$ cat src/rtl/usb_bus_bridge.sv
// Bridges the SoC CPU memory bus to the ISP1760 asynchronous 16-bit bus and sequences the USB chip reset.
// Optional build macro USB_IRQ_SYNC_EN: synchronises usb_irq onto usb_int; otherwise usb_int is tied low.
//
// state      | meaning
// -----------+-----------------------------------------------------------
// ST_IDLE    | waiting for a command; mem_cmd_ready may be high
// ST_SETUP   | cs_ low, address (and write data) valid ahead of the strobe
// ST_STROBE  | rd_ or wr_ low; read data captured on the last cycle
// ST_HOLD    | strobe released, cs_ still low, data held
// ST_RECOVER | cs_ high between halfword cycles

module usb_bus_bridge #(
   parameter int unsigned SETUP_CYCLES    = 1,
   parameter int unsigned STROBE_CYCLES   = 3,
   parameter int unsigned HOLD_CYCLES     = 1,
   parameter int unsigned RECOVERY_CYCLES = 2,
   parameter int unsigned RESET_CYCLES    = 1024
) (
   input  logic        clk,
   input  logic        reset_,
   input  logic        mem_cmd_sel,
   input  logic        mem_cmd_valid,
   output logic        mem_cmd_ready,
   input  logic        mem_cmd_wr,
   input  logic [17:0] mem_cmd_addr,
   input  logic [31:0] mem_cmd_wdata,
   input  logic [3:0]  mem_cmd_be,
   output logic        mem_rsp_ready,
   output logic [31:0] mem_rsp_rdata,
   output logic        usb_reset_,
   output logic        usb_cs_,
   output logic        usb_rd_,
   output logic        usb_wr_,
   output logic [16:0] usb_a,
   output logic        usb_d_oe,
   output logic [15:0] usb_d_do,
   input  logic [15:0] usb_d_di,
   input  logic        usb_irq,
   output logic        usb_int
);

   typedef enum logic [2:0] {
      ST_IDLE    = 3'd0,
      ST_SETUP   = 3'd1,
      ST_STROBE  = 3'd2,
      ST_HOLD    = 3'd3,
      ST_RECOVER = 3'd4
   } state_t;

   localparam logic [3:0]  SETUP_LD   = 4'(SETUP_CYCLES - 1);
   localparam logic [3:0]  STROBE_LD  = 4'(STROBE_CYCLES - 1);
   localparam logic [3:0]  HOLD_LD    = 4'(HOLD_CYCLES - 1);
   localparam logic [3:0]  RECOVER_LD = 4'(RECOVERY_CYCLES - 1);
   localparam logic [15:0] RESET_LD   = 16'(RESET_CYCLES);

   state_t      state_q;
   state_t      state_nxt;
   logic [3:0]  tmr_q;
   logic        tmr_done;

   logic [15:0] rst_cnt_q;
   logic        usb_reset_q;

   logic        ready_q;
   logic        rsp_q;
   logic [31:0] rdata_q;
   logic        wr_q;
   logic [15:0] addr_q;
   logic [31:0] wdata_q;
   logic        cur_hi_q;
   logic        hi_pend_q;

   logic        accept;
   logic        need_lo;
   logic        need_hi;
   logic        in_cycle;

   assign accept   = mem_cmd_valid & mem_cmd_sel & ready_q;
   assign need_lo  = ~mem_cmd_wr | (|mem_cmd_be[1:0]);
   assign need_hi  = ~mem_cmd_wr | (|mem_cmd_be[3:2]);
   assign tmr_done = (tmr_q == 4'd0);

   // chip reset: usb_reset_ rises after RESET_CYCLES cycles with reset_ released
   always_ff @(posedge clk) begin
      if (!reset_) begin
         rst_cnt_q   <= RESET_LD;
         usb_reset_q <= 1'b0;
      end else begin
         if (rst_cnt_q != 16'd0)
            rst_cnt_q <= rst_cnt_q - 16'd1;
         if (rst_cnt_q == 16'd1)
            usb_reset_q <= 1'b1;
      end
   end

   // state register and phase timer
   always_ff @(posedge clk) begin
      if (!reset_) begin
         state_q <= ST_IDLE;
         tmr_q   <= 4'd0;
      end else begin
         state_q <= state_nxt;
         if (state_nxt != state_q) begin
            unique case (state_nxt)
               ST_SETUP:   tmr_q <= SETUP_LD;
               ST_STROBE:  tmr_q <= STROBE_LD;
               ST_HOLD:    tmr_q <= HOLD_LD;
               ST_RECOVER: tmr_q <= RECOVER_LD;
               default:    tmr_q <= 4'd0;
            endcase
         end else if (!tmr_done) begin
            tmr_q <= tmr_q - 4'd1;
         end
      end
   end

   // next-state logic
   always_comb begin
      state_nxt = state_q;
      unique case (state_q)
         ST_IDLE:    if (accept && (need_lo || need_hi)) state_nxt = ST_SETUP;
         ST_SETUP:   if (tmr_done) state_nxt = ST_STROBE;
         ST_STROBE:  if (tmr_done) state_nxt = ST_HOLD;
         ST_HOLD:    if (tmr_done) state_nxt = ST_RECOVER;
         ST_RECOVER: if (tmr_done) state_nxt = hi_pend_q ? ST_SETUP : ST_IDLE;
         default:    state_nxt = ST_IDLE;
      endcase
   end

   // command latch, half sequencing, read capture and response
   always_ff @(posedge clk) begin
      if (!reset_) begin
         ready_q   <= 1'b0;
         rsp_q     <= 1'b0;
         rdata_q   <= 32'd0;
         wr_q      <= 1'b0;
         addr_q    <= 16'd0;
         wdata_q   <= 32'd0;
         cur_hi_q  <= 1'b0;
         hi_pend_q <= 1'b0;
      end else begin
         ready_q <= usb_reset_q && (state_nxt == ST_IDLE);
         rsp_q   <= (state_q == ST_HOLD) && (state_nxt == ST_RECOVER) && cur_hi_q && !wr_q;

         if (accept) begin
            wr_q      <= mem_cmd_wr;
            addr_q    <= mem_cmd_addr[17:2];
            wdata_q   <= mem_cmd_wdata;
            cur_hi_q  <= ~need_lo;
            hi_pend_q <= need_lo & need_hi;
         end else if ((state_q == ST_RECOVER) && tmr_done && hi_pend_q) begin
            cur_hi_q  <= 1'b1;
            hi_pend_q <= 1'b0;
         end

         if ((state_q == ST_STROBE) && tmr_done && !wr_q) begin
            if (cur_hi_q)
               rdata_q[31:16] <= usb_d_di;
            else
               rdata_q[15:0]  <= usb_d_di;
         end
      end
   end

   // bus outputs decoded from registered state only, so strobes never overlap
   always_comb begin
      in_cycle = (state_q == ST_SETUP) || (state_q == ST_STROBE) || (state_q == ST_HOLD);
      usb_cs_  = ~in_cycle;
      usb_rd_  = ~((state_q == ST_STROBE) && !wr_q);
      usb_wr_  = ~((state_q == ST_STROBE) && wr_q);
      usb_d_oe = in_cycle && wr_q;
      usb_a    = {addr_q, cur_hi_q};
      usb_d_do = cur_hi_q ? wdata_q[31:16] : wdata_q[15:0];
   end

   assign mem_cmd_ready = ready_q;
   assign mem_rsp_ready = rsp_q;
   assign mem_rsp_rdata = rdata_q;
   assign usb_reset_    = usb_reset_q;

`ifdef USB_IRQ_SYNC_EN
   logic irq_s1_q;
   logic irq_s2_q;
   logic unused_bits;

   always_ff @(posedge clk) begin
      if (!reset_ || !usb_reset_q) begin
         irq_s1_q <= 1'b0;
         irq_s2_q <= 1'b0;
      end else begin
         irq_s1_q <= usb_irq;
         irq_s2_q <= irq_s1_q;
      end
   end

   assign usb_int     = irq_s2_q;
   assign unused_bits = ^mem_cmd_addr[1:0];
`else
   logic unused_bits;

   assign usb_int     = 1'b0;
   assign unused_bits = ^{mem_cmd_addr[1:0], usb_irq};
`endif

endmodule

$ cat config.mk
export PLATFORM = asap7
export DESIGN_NAME = usb_bus_bridge
export DESIGN_NICKNAME = d
export VERILOG_FILES = /design/src/rtl/usb_bus_bridge.sv
export SDC_FILE = /design/constraint.sdc
export NUM_CORES = 1
export LEC_CHECK = 0
export ABC_AREA = 1
export BUFFER_PORTS_ARGS = -buffer_cell BUFx2_ASAP7_75t_R
export CAP_MARGIN = 20
export CORE_ASPECT_RATIO = 1.75
export CORE_UTILIZATION = 50
export CORNER = WC
export CTS_BUF_LIST = BUFx2_ASAP7_75t_R BUFx4_ASAP7_75t_R BUFx8_ASAP7_75t_R
export DETAILED_ROUTE_END_ITERATION = 8
export MAX_ROUTING_LAYER = M5
export PLACE_DENSITY = 0.76
export REMOVE_ABC_BUFFERS = 1
export SETUP_SLACK_MARGIN = 10.0
export SLEW_MARGIN = 20
export SYNTH_ARGS = -nofsm -noshare
export SYNTH_HDL_FRONTEND = slang
export SYNTH_SLANG_ARGS = --single-unit
$ cat constraint.sdc
# times in ps, capacitances in fF
create_clock -name clk -period 485 [get_ports clk]
set_clock_uncertainty 10 [all_clocks]
set_input_delay 24.25 -clock clk [delete_from_list [all_inputs] [get_ports clk]]
set_output_delay 24.25 -clock clk [all_outputs]
set_load 10 [all_outputs]
==> results of run 1 <==
[cell usage after synthesis (all sizes together)]
library cell	number	area [sq um]
OA21	70	7.14
AND4	2	0.204
INV	88	3.88
DFFHQN	109	31.8
NAND2	71	6.39
OR3	4	0.350
XOR2	2	0.321
AO21	18	1.57
OA211	59	6.88
BUF	96	8.08
XNOR2	1	0.160
NAND3	8	1.41
AND3	14	1.22
AOI211	1	0.175
OAI21	9	1.05
AND2	15	1.31
TIELO	1	0.0437
AOI21	6	0.700
NOR2	49	4.46
NOR3	2	0.321
[critical path: cells and delay by family (launching register included)]
kind | cells | cell delay (ps)
buf+inv | 2 | 119
simple gates | 3 | 101
flops | 1 | 101
[flip-flops by register name (all words and copies together) (netlist names)]
register,cells
addr_q,16
cur_hi_q,1
hi_pend_q,1
mem_cmd_ready,1
mem_rsp_rdata,32
mem_rsp_ready,1
rst_cnt_q,16
state_q,3
tmr_q,4
usb_reset_,1
wdata_q,32
wr_q,1
[layout make-up]
type | count | area [sq um] | share of cell area [%]
flip-flops and latches | 109 | 31.8 | 32.3
clock inverters | 6 | 0.569 | 0.578
tie cells | 1 | 0.0437 | 0.0445
repair buffers | 320 | 23.8 | 24.2
inverters | 88 | 3.88 | 3.94
multi-input cells | 331 | 33.7 | 34.2
clock buffers | 10 | 1.09 | 1.11
well taps | 120 | 3.50 | 3.56
[where the power goes]
| part | total [mW] | internal [mW] | leakage [nW] | switching (mW) |
|---|---|---|---|---|
| sequential | 0.238 | 0.228 | 278 | 0.00990 |
| clock | 0.109 | 0.0377 | 27.7 | 0.0714 |
| combinational | 0.123 | 0.0573 | 1150 | 0.0647 |
| total | 0.470 | 0.323 | 1450 | 0.146 |
[logic make-up (layout without fill, tap and decap cells)]
| group | after synthesis | count (layout) | share of synthesized area, % |
|---|---|---|---|
| buffers and inverters | 184 | 424 | 15.4 |
| and+or+nand+nor | 165 | 165 | 20.2 |
| xor gates and xnor gates | 3 | 3 | 0.621 |
| DFF | 109 | 109 | 41.0 |
| other | 1 | 1 | 0.0565 |
| AOI/OAI and AO/OA | 163 | 163 | 22.6 |
[stage by stage]
stage          instances  setup TNS, ps
2_1_floorplan        529         -12053
3_3_place_gp         803              0
3_5_place_dp         803              0
4_1_cts              984              0
5_1_grt              985              0
6_report             985              0
[what timing repair did]
item,in CTS,in global routing
endpoints found under the hold margin,83,0
hold buffers,165,0
resized for setup,4,0
pin swaps,0,0
setup buffers,0,1
endpoints found under the setup margin,13,3
[metal layers]
metal	track usage, %	routed length (um)	part of all wire, %
M7	-	0	0
M6	-	0	0
M5	3.77	91	5.5
M4	2.28	118	7.1
M3	21.9	899	54
M2	18.0	542	33
[worst min-delay path by stage]
stage | start | end | slack (ps) | cells past startpoint
2_1_floorplan | reset_ | tmr_q[2] | 18 | 1
5_1_grt | mem_cmd_wr | wr_q | 2 | 4
4_1_cts | mem_cmd_wr | wr_q | 7 | 4
6_report | mem_cmd_wr | wr_q | 7 | 4
3_5_place_dp | mem_cmd_addr[2] | addr_q[0] | 57 | 2
3_3_place_gp | mem_cmd_addr[14] | addr_q[12] | 57 | 2
==> impl_results.md, run 1 <==
- Mean Syn Cell Area: 0.124 sq um
- DR iter-0 viols: 161
- Most frequent cells in the layout: 313 x BUFx2, 108 x DFFHQNx1, 86 x INVx1, 70 x OA21x2, 68 x NAND2x1
- Final ANT Viol Nets: 0
- Slew Limit Fails: 0
- Seq/Total Area, Yosys: 41.0%
- Layout cell share with drive strength beyond 1: 57.0%
- Rel. slew slack: 44.7%
- H-tree depth: 3
- Synth warnings: 1
- Hold Vio Cnt, Final: 0
- Diode count: 0
- Clk Latency, worst-skew pair: 99 ps
- Grt total ovfl: 0
- Pwr Total: 0.470 mW
- Worst r2r src: tmr_q[1]
- Worst setup EP type: output pin
- Post-Syn Area: 77.5 sq um
- Routed wire length: 1.65 mm
- Total GRT Usage: 12.4%
- Setup WS pre-CTS: 49.0 ps
- Tightest Hold Check Type: in -> reg
- Util after Layout: 65.0%
- I/O Buffers: 144
- Status: completed
- Critical path destination: usb_d_oe
- Initial Util: 51.2%
- Max Clock Freq: 2190 MHz
- # nets final: 936
- Vias per inst: 6.01
- Largest net degree at the start of global routing: 69
- Hold slack: 7.03 ps
- P_leak: 1450 nW
- Power Density: 4780 nW/um^2
- IO Count: 149
- First-pass GRT wire length: 2.68 mm
- # rows: 60
- Vias: 5915
- Vias in the first global route: 5943
- DR pass1 iterations: 4
- Max Root-Sink Buffers: 2
- Crit share post-route: 94.0%
- Die area: 211 sq um
- CP startpoint kind: flip-flop
- WL/cell: 1.68 um
- #FFs+latches synth: 109
- CTS sink cnt: 109
- CTS root buffer: BUFx4
- TritonCTS clock tree: built
- Critical path arrival: 422 ps
- Worst-Margin Slew: 177 ps
- Crit path kind: reg -> out
- Cells after Synth: 625
- Post-DP HPWL: 1.09 mm
- Critical path cell sequence: BUFx2 -> NAND2x1 -> NAND2x1 -> NOR2x1 -> BUFx2
- Worst r2r path cells: 6
- Die Wd: 11.4 um
- Maxcap violations: 0
- Synth-to-Final Area Change: 27.0%
- Chip height: 18.5 um
- Total CTS buffers: 9
- RSZ-0062 raised after global routing: false
- Crit. Startpoint: state_q[0]
- Crit path max fanout: 7
- Core area: 151 sq um
- Maximum VDD drop: 1.83 mV
- Final instance area: 98.3 sq um
- Worst setup margin: 29.0 ps
- Drt drc: 0
- DP Area: 84.5 sq um
- CTS clk-pin slew, worst paths: 48 ps
- Fillers: 731
- # setup viols final: 0
- Post-synthesis cell type count: 28
- Req. time, crit path: 451 ps
- Fin crit period: 456 ps
- Critical Path Max Stage Delay: 101 ps
- R2R Path End: mem_rsp_rdata[0]
- GP Congestion: 0.559
- Leading cell type in the layout, fill and taps excluded: BUFx2
- Crit-path slowest cell: DFFHQNx1
- Reg2reg setup slack: 37 ps
(Power assumes the default switching activity.)
==> inputs of run 2 (changes only) <==
--- a/config.mk
+++ b/config.mk
@@ -15,6 +15,7 @@
 export DETAILED_ROUTE_END_ITERATION = 8
 export MAX_ROUTING_LAYER = M5
 export PLACE_DENSITY = 0.76
+export RECOVER_POWER = 100
 export REMOVE_ABC_BUFFERS = 1
 export SETUP_SLACK_MARGIN = 10.0
 export SLEW_MARGIN = 20
==> run 2 against run 1 <==
  * Design area shrank 0.27%
  * Global-route usage unchanged
  * Critical path type is now reg -> reg
  * Maximum frequency shrank 2.6%
  * The flow now finishes with violations (slew limit)
  * Non-clock buffer count stayed put
  * Sequential share of layout area is 0.087 points higher
  * Count of clock-buffer cells in the layout did not move
  * Critical path depth stayed put
  * Total power fell by 0.34%
  * Flip-flop and latch count did not move
  * Cell count is the same
  * Wire length up 0.12%
==> impl_results.md, run 2 (synthesis results as in run 1) <==
- Status: finished, violations left
- Violated checks: slew limit
- Share of power burned in registers: 50.8% (+0.2 points)
- Final ANT Viol Nets: 0 (unchanged)
- P_leak: 1440 nW (-0.59%)
- Net Sw Frac: 30.9% (-0.16 points)
- DP Area: 84.5 sq um (unchanged)
- Die area: 211 sq um (unchanged)
- Crit-path slowest cell: BUFx3
- Vias in the first global route: 5943 (unchanged)
- # nets final: 936 (unchanged)
- Fin crit period: 468 ps (+11.9 ps)
- Synth-to-Final Area Change: 26.6%
- Finished Layout Cells: 985 (unchanged)
- CTS sink cnt: 109 (unchanged)
- Clock share of power: 23.2% (about the same)
- Worst setup EP type: flip-flop
- # setup viols final: 0 (unchanged)
- Critical path cell sequence: INVx1 -> NAND3x1 -> BUFx3 -> OA21x2 -> BUFx2
- First-pass GRT wire length: 2.68 mm (unchanged)
- RSZ-0062 raised after global routing: false
- Fillers: 735 (+0.55%)
- Largest net degree at the start of global routing: 69 (unchanged)
- Crit. Startpoint: mem_cmd_ready
- Crit path kind: reg -> reg
- CP Depth: 5 (unchanged)
- Hold Vio Cnt, Final: 0 (unchanged)
- Total CTS buffers: 9 (unchanged)
- TritonCTS clock tree: built
- Vias per inst: 5.96 (-0.68%)
- Worst r2r src: mem_cmd_ready
- CP startpoint kind: flip-flop
- Initial Util: 51.2% (unchanged)
- Family with the most delay on the worst path: buffers and inverters
- Slew Limit Fails: 14 (+14)
- Chip height: 18.5 um (unchanged)
- NetSw: 0.145 mW (-0.85%)
- Worst-Margin Slew: 324 ps (+147 ps)
- Drt drc: 0 (unchanged)
- Max Root-Sink Buffers: 2 (unchanged)
- Int Power: 0.323 mW (-0.12%)
- DR pass1 iterations: 4 (unchanged)
- Routed wire length: 1.65 mm (+0.12%)
- # rows: 60 (unchanged)
- I/O Buffers: 144 (unchanged)
- R2R Path End: wdata_q[6]
- Leading cell type in the layout, fill and taps excluded: BUFx2
- Worst setup margin: 17.1 ps (-11.9 ps)
- Cells after DPL: 803 (unchanged)
- Rel. slew slack: -1.16% (-46 points)
- Post-DP HPWL: 1.09 mm (unchanged)
- Reg2reg setup slack: 17 ps (-19 ps)
- WL/cell: 1.68 um (+0.12%)
- Tightest Hold Check Type: in -> reg
- CTS clk-pin slew, worst paths: 48 ps (about the same)
- DR iter-0 viols: 148 (-8.1%)
- IO Count: 149 (unchanged)
- Worst r2r path cells: 5 (-1)
- Maximum VDD drop: 1.82 mV (-0.38%)
- Critical path destination: wdata_q[6]
- Combinational power share: 26.0% (-0.2 points)
- Crit path max fanout: 68 (+61)
- Vias: 5875 (-0.68%)
- Most frequent cells in the layout: 313 x BUFx2, 108 x DFFHQNx1, 88 x INVx1, 70 x OA21x2, 68 x NAND2x1
- Maxcap violations: 0 (unchanged)
- Util after Layout: 64.8% (-0.17 points)
- Core area: 151 sq um (unchanged)
- Die Wd: 11.4 um (unchanged)
- Worst Hold Launch: mem_cmd_wr
- Crit share post-route: 96.5% (+2.5 points)
- Final setup TNS: 0 ps (unchanged)
- Clk Latency, worst-skew pair: 99 ps (about the same)
- Worst path buffer plus inverter count: 3 (+1)
- CTS root buffer: BUFx4
- Diode count: 0 (unchanged)
- Max Clock Freq: 2140 MHz (-2.6%)
- Power Density: 4780 nW/um^2 (about the same)
- Req. time, crit path: 555 ps (+104 ps)
- Critical Path Max Stage Delay: 123 ps (+22 ps)
- Total GRT Usage: 12.4% (unchanged)
- GP Congestion: 0.559 (unchanged)
- Grt total ovfl: 0 (unchanged)
- Hold slack: 7.49 ps (+0.466 ps)
- Setup WS pre-CTS: 49.0 ps (unchanged)
- Pwr Total: 0.469 mW (-0.34%)
- Final instance area: 98.1 sq um (-0.27%)
- Layout cell share with drive strength beyond 1: 56.5% (-0.46 points)
- Critical path arrival: 538 ps (+116 ps)
- H-tree depth: 3 (unchanged)
[run 2: cell types whose count changed in the layout (fill, tap and decap cells not counted)]
cell	before	now
NOR2x2	3	1
INVx1	86	88
INVx2	3	1
NOR2x1	46	48
BUFx6f	6	4
BUFx3	1	3
[run 2: what timing repair did]
action	4_1_cts	5_1_grt
pin swaps	0	0
resized for setup	4	0
setup buffers	0	1
endpoints found under the hold margin	83	0
setup endpoints to repair	13	3
hold buffers	165	0
[run 2: power by group through the flow]
stage               registers, mW  clock network [mW]  logic [mW]
global placement            0.247                   0       0.106
CTS                         0.238               0.110       0.123
finish                      0.238               0.109       0.122
global route                0.239               0.116       0.128
floorplan                   0.248                   0      0.0842
detailed placement          0.248                   0       0.108
[run 2: routing by layer]
| layer | wire length [um] | global-route usage (%) | up-vias |
|---|---|---|---|
| M1 | - | - | 2416 |
| M2 | 552 | 18.0 | 3066 |
| M3 | 902 | 21.9 | 299 |
| M4 | 106 | 2.28 | 94 |
| M5 | 91 | 3.77 | 0 |
| M6 | 0 | - | 0 |
| M7 | 0 | - | - |
[run 2: how the worst min path moves through the flow]
stage	endpoint	slack (ps)	cells past startpoint
floorplan	tmr_q[2]	18	1
global placement	addr_q[12]	57	2
detailed placement	addr_q[0]	57	2
CTS	wr_q	7	4
global route	wr_q	2	4
finish	wr_q	7	4
[run 2: area by class of cell]
class                           count  area, sq um  share of cell area [%]
Clock buffer                       10         1.09                    1.11
Inverter                           88         3.85                    3.92
Multi-Input combinational cell    331         33.6                    34.2
Timing Repair Buffer              320         23.7                    24.1
Sequential cell                   109         31.8                    32.4
Clock inverter                      6        0.569                   0.580
Tie cell                            1       0.0437                  0.0446
Tap cell                          120         3.50                    3.57
[run 2: worst register-to-register path: stages, from the launching register on]
cell and delay, ps:
DFFHQNx1 95, INVx1 29, NAND3x1 33, BUFx3 123, OA21x2 130, BUFx2 29
==> inputs of run 3 (changes only) <==
==> constraint.sdc (replaced) <==
# times in ps, capacitances in fF
create_clock -name clk -period 485 [get_ports clk]
set_clock_uncertainty 10 [all_clocks]
set_input_delay 97 -clock clk [delete_from_list [all_inputs] [get_ports clk]]
set_output_delay 97 -clock clk [all_outputs]
set_load 10 [all_outputs]
==> run 3 against run 2 <==
  * Largest cell class unchanged
  * Register-to-register slack improved by 7 ps
  * Utilization decreased by 7.4 points
  * Cell count decreased by 16%
  * Via count decreased by 12%
  * The run now ends clean
  * Count of clock-buffer cells in the layout unchanged
==> impl_results.md, run 3 (synthesis results as in run 1) <==
- Most frequent cells in the layout: 135 x BUFx2, 107 x DFFHQNx1, 86 x INVx1, 70 x OA21x2, 67 x NAND2x1
- WHS Path Cells: 2 (-2)
- Tightest Hold Check Type: in -> reg
- # setup viols final: 0 (unchanged)
- Largest net degree at the start of global routing: 69 (unchanged)
- Die area: 211 sq um (unchanged)
- CTS sink cnt: 109 (unchanged)
- Final instance area: 86.9 sq um (-11%)
- Finished Layout Cells: 824 (-16%)
- Vias: 5147 (-12%)
- Worst setup margin: 14.3 ps (-2.79 ps)
- Crit. Startpoint: cur_hi_q
- Chip height: 18.5 um (unchanged)
- Layout cell share with drive strength beyond 1: 47.4% (-9.1 points)
- CP startpoint kind: flip-flop
- Worst r2r path cells: 6 (+1)
- H-tree depth: 3 (unchanged)
- Worst-Margin Slew: 293 ps (-30.8 ps)
- # rows: 60 (unchanged)
- DR iter-0 viols: 114 (-23%)
- Total CTS buffers: 9 (unchanged)
- CTS clk-pin slew, worst paths: 48 ps (about the same)
- Crit path kind: reg -> out
- Final ANT Viol Nets: 0 (unchanged)
- Maximum VDD drop: 1.80 mV (-1.2%)
- Power Density: 5150 nW/um^2 (+7.8%)
- Critical path arrival: 364 ps (-174 ps)
- Post-DP HPWL: 1.10 mm (+0.57%)
- TritonCTS clock tree: built
- Worst Hold Launch: mem_cmd_wdata[2]
- Cells after DPL: 805 (+0.25%)
- Maxcap violations: 0 (unchanged)
- Crit-path slowest cell: DFFHQNx2
- Crit share post-route: 97.1% (+0.58 points)
- WL/cell: 1.77 um (+5.2%)
- Fin crit period: 471 ps (+2.79 ps)
- DP Area: 84.6 sq um (about the same)
- Critical Path Max Stage Delay: 107 ps (-15 ps)
- Max Clock Freq: 2120 MHz (-0.59%)
- Grt total ovfl: 0 (unchanged)
- Total GRT Usage: 10.9% (-1.5 points)
- Rel. slew slack: 8.47% (+9.6 points)
- Fillers: 781 (+6.3%)
- Final setup TNS: 0 ps (unchanged)
- Drt drc: 0 (unchanged)
- Diode count: 0 (unchanged)
- Req. time, crit path: 378 ps (-177 ps)
- Core area: 151 sq um (unchanged)
- Setup WS pre-CTS: 28.5 ps (-20.6 ps)
- Initial Util: 51.2% (unchanged)
- Critical path cell sequence: BUFx6f -> NOR2x1 -> AO21x1 -> BUFx3
- Max Root-Sink Buffers: 2 (unchanged)
- Synth-to-Final Area Change: 12.2%
- Status: completed
- GP Congestion: 0.564 (+0.93%)
- P_leak: 1280 nW (-11%)
- Routed wire length: 1.46 mm (-12%)
- RSZ-0062 raised after global routing: true
- Hold Vio Cnt, Final: 0 (unchanged)
- Worst r2r src: tmr_q[0]
- Worst setup EP type: output pin
- DR pass1 iterations: 4 (unchanged)
- Vias in the first global route: 5218 (-12%)
- Leading cell type in the layout, fill and taps excluded: BUFx2
- First-pass GRT wire length: 2.38 mm (-11%)
- Die Wd: 11.4 um (unchanged)
- CTS root buffer: BUFx4
- I/O Buffers: 144 (unchanged)
- Slew Limit Fails: 0 (-14)
- # nets final: 776 (-17%)
- Crit path max fanout: 22 (-68%)
- Clk Latency, worst-skew pair: 97 ps (about the same)
- Util after Layout: 57.4% (-7.4 points)
- Hold buffers post-CTS: 0 (-100%)
- Vias per inst: 6.25 (+4.7%)
- IO Count: 149 (unchanged)
==> run 3: final cells by class <==
class                           count  area (sq um)  share of cell area [%]
Tie cell                            1        0.0437                  0.0503
Clock inverter                      5         0.452                   0.520
Tap cell                          120          3.50                    4.03
Inverter                           88          3.88                    4.46
Sequential cell                   109          31.8                    36.6
Clock buffer                       10         0.991                    1.14
Timing Repair Buffer              160          12.5                    14.4
Multi-Input combinational cell    331          33.7                    38.8
==> run 3: final timing paths <==
kind | end | slack (ps)
worst min register to register | rst_cnt_q[15] | 79
worst min-delay path | wdata_q[2] | 17
worst max-delay path | usb_d_do[8] | 14
worst max register to register | tmr_q[3] | 24
==> run 3: worst max-delay path, delay by kind of cell, from the launching register on <==
family | cells | cell delay, ps
buffers and inverters | 2 | 97
and+or+nand+nor | 1 | 22
DFF | 1 | 107
AOI/OAI and AO/OA | 1 | 31
==> run 3: metrics by stage <==
step                hold slack, ps  power (mW)
CTS                           15.2       0.450
global route                  11.2       0.461
finish                        17.1       0.448
floorplan                     72.7       0.332
detailed placement            78.0       0.356
global placement              75.5       0.353
==> run 3: power by group <==
| group | switching (mW) | leakage, nW | internal, mW |
|---|---|---|---|
| Combinational | 0.0608 | 982 | 0.0462 |
| Clock | 0.0686 | 23.2 | 0.0325 |
| Sequential | 0.0104 | 278 | 0.228 |
==> run 3: per-layer routing <==
metal | wire (um) | track usage [%]
M5 | 93 | 3.92
M7 | 0 | -
M4 | 97 | 2.05
M6 | 0 | -
M2 | 524 | 16.7
M3 | 740 | 18.2
==> run 3: timing repair <==
action / 4_1_cts / 5_1_grt
resized for setup: 14 / 28
setup buffers: 2 / 2
pin swaps: 0 / 0
endpoints found under the setup margin: 16 / 24
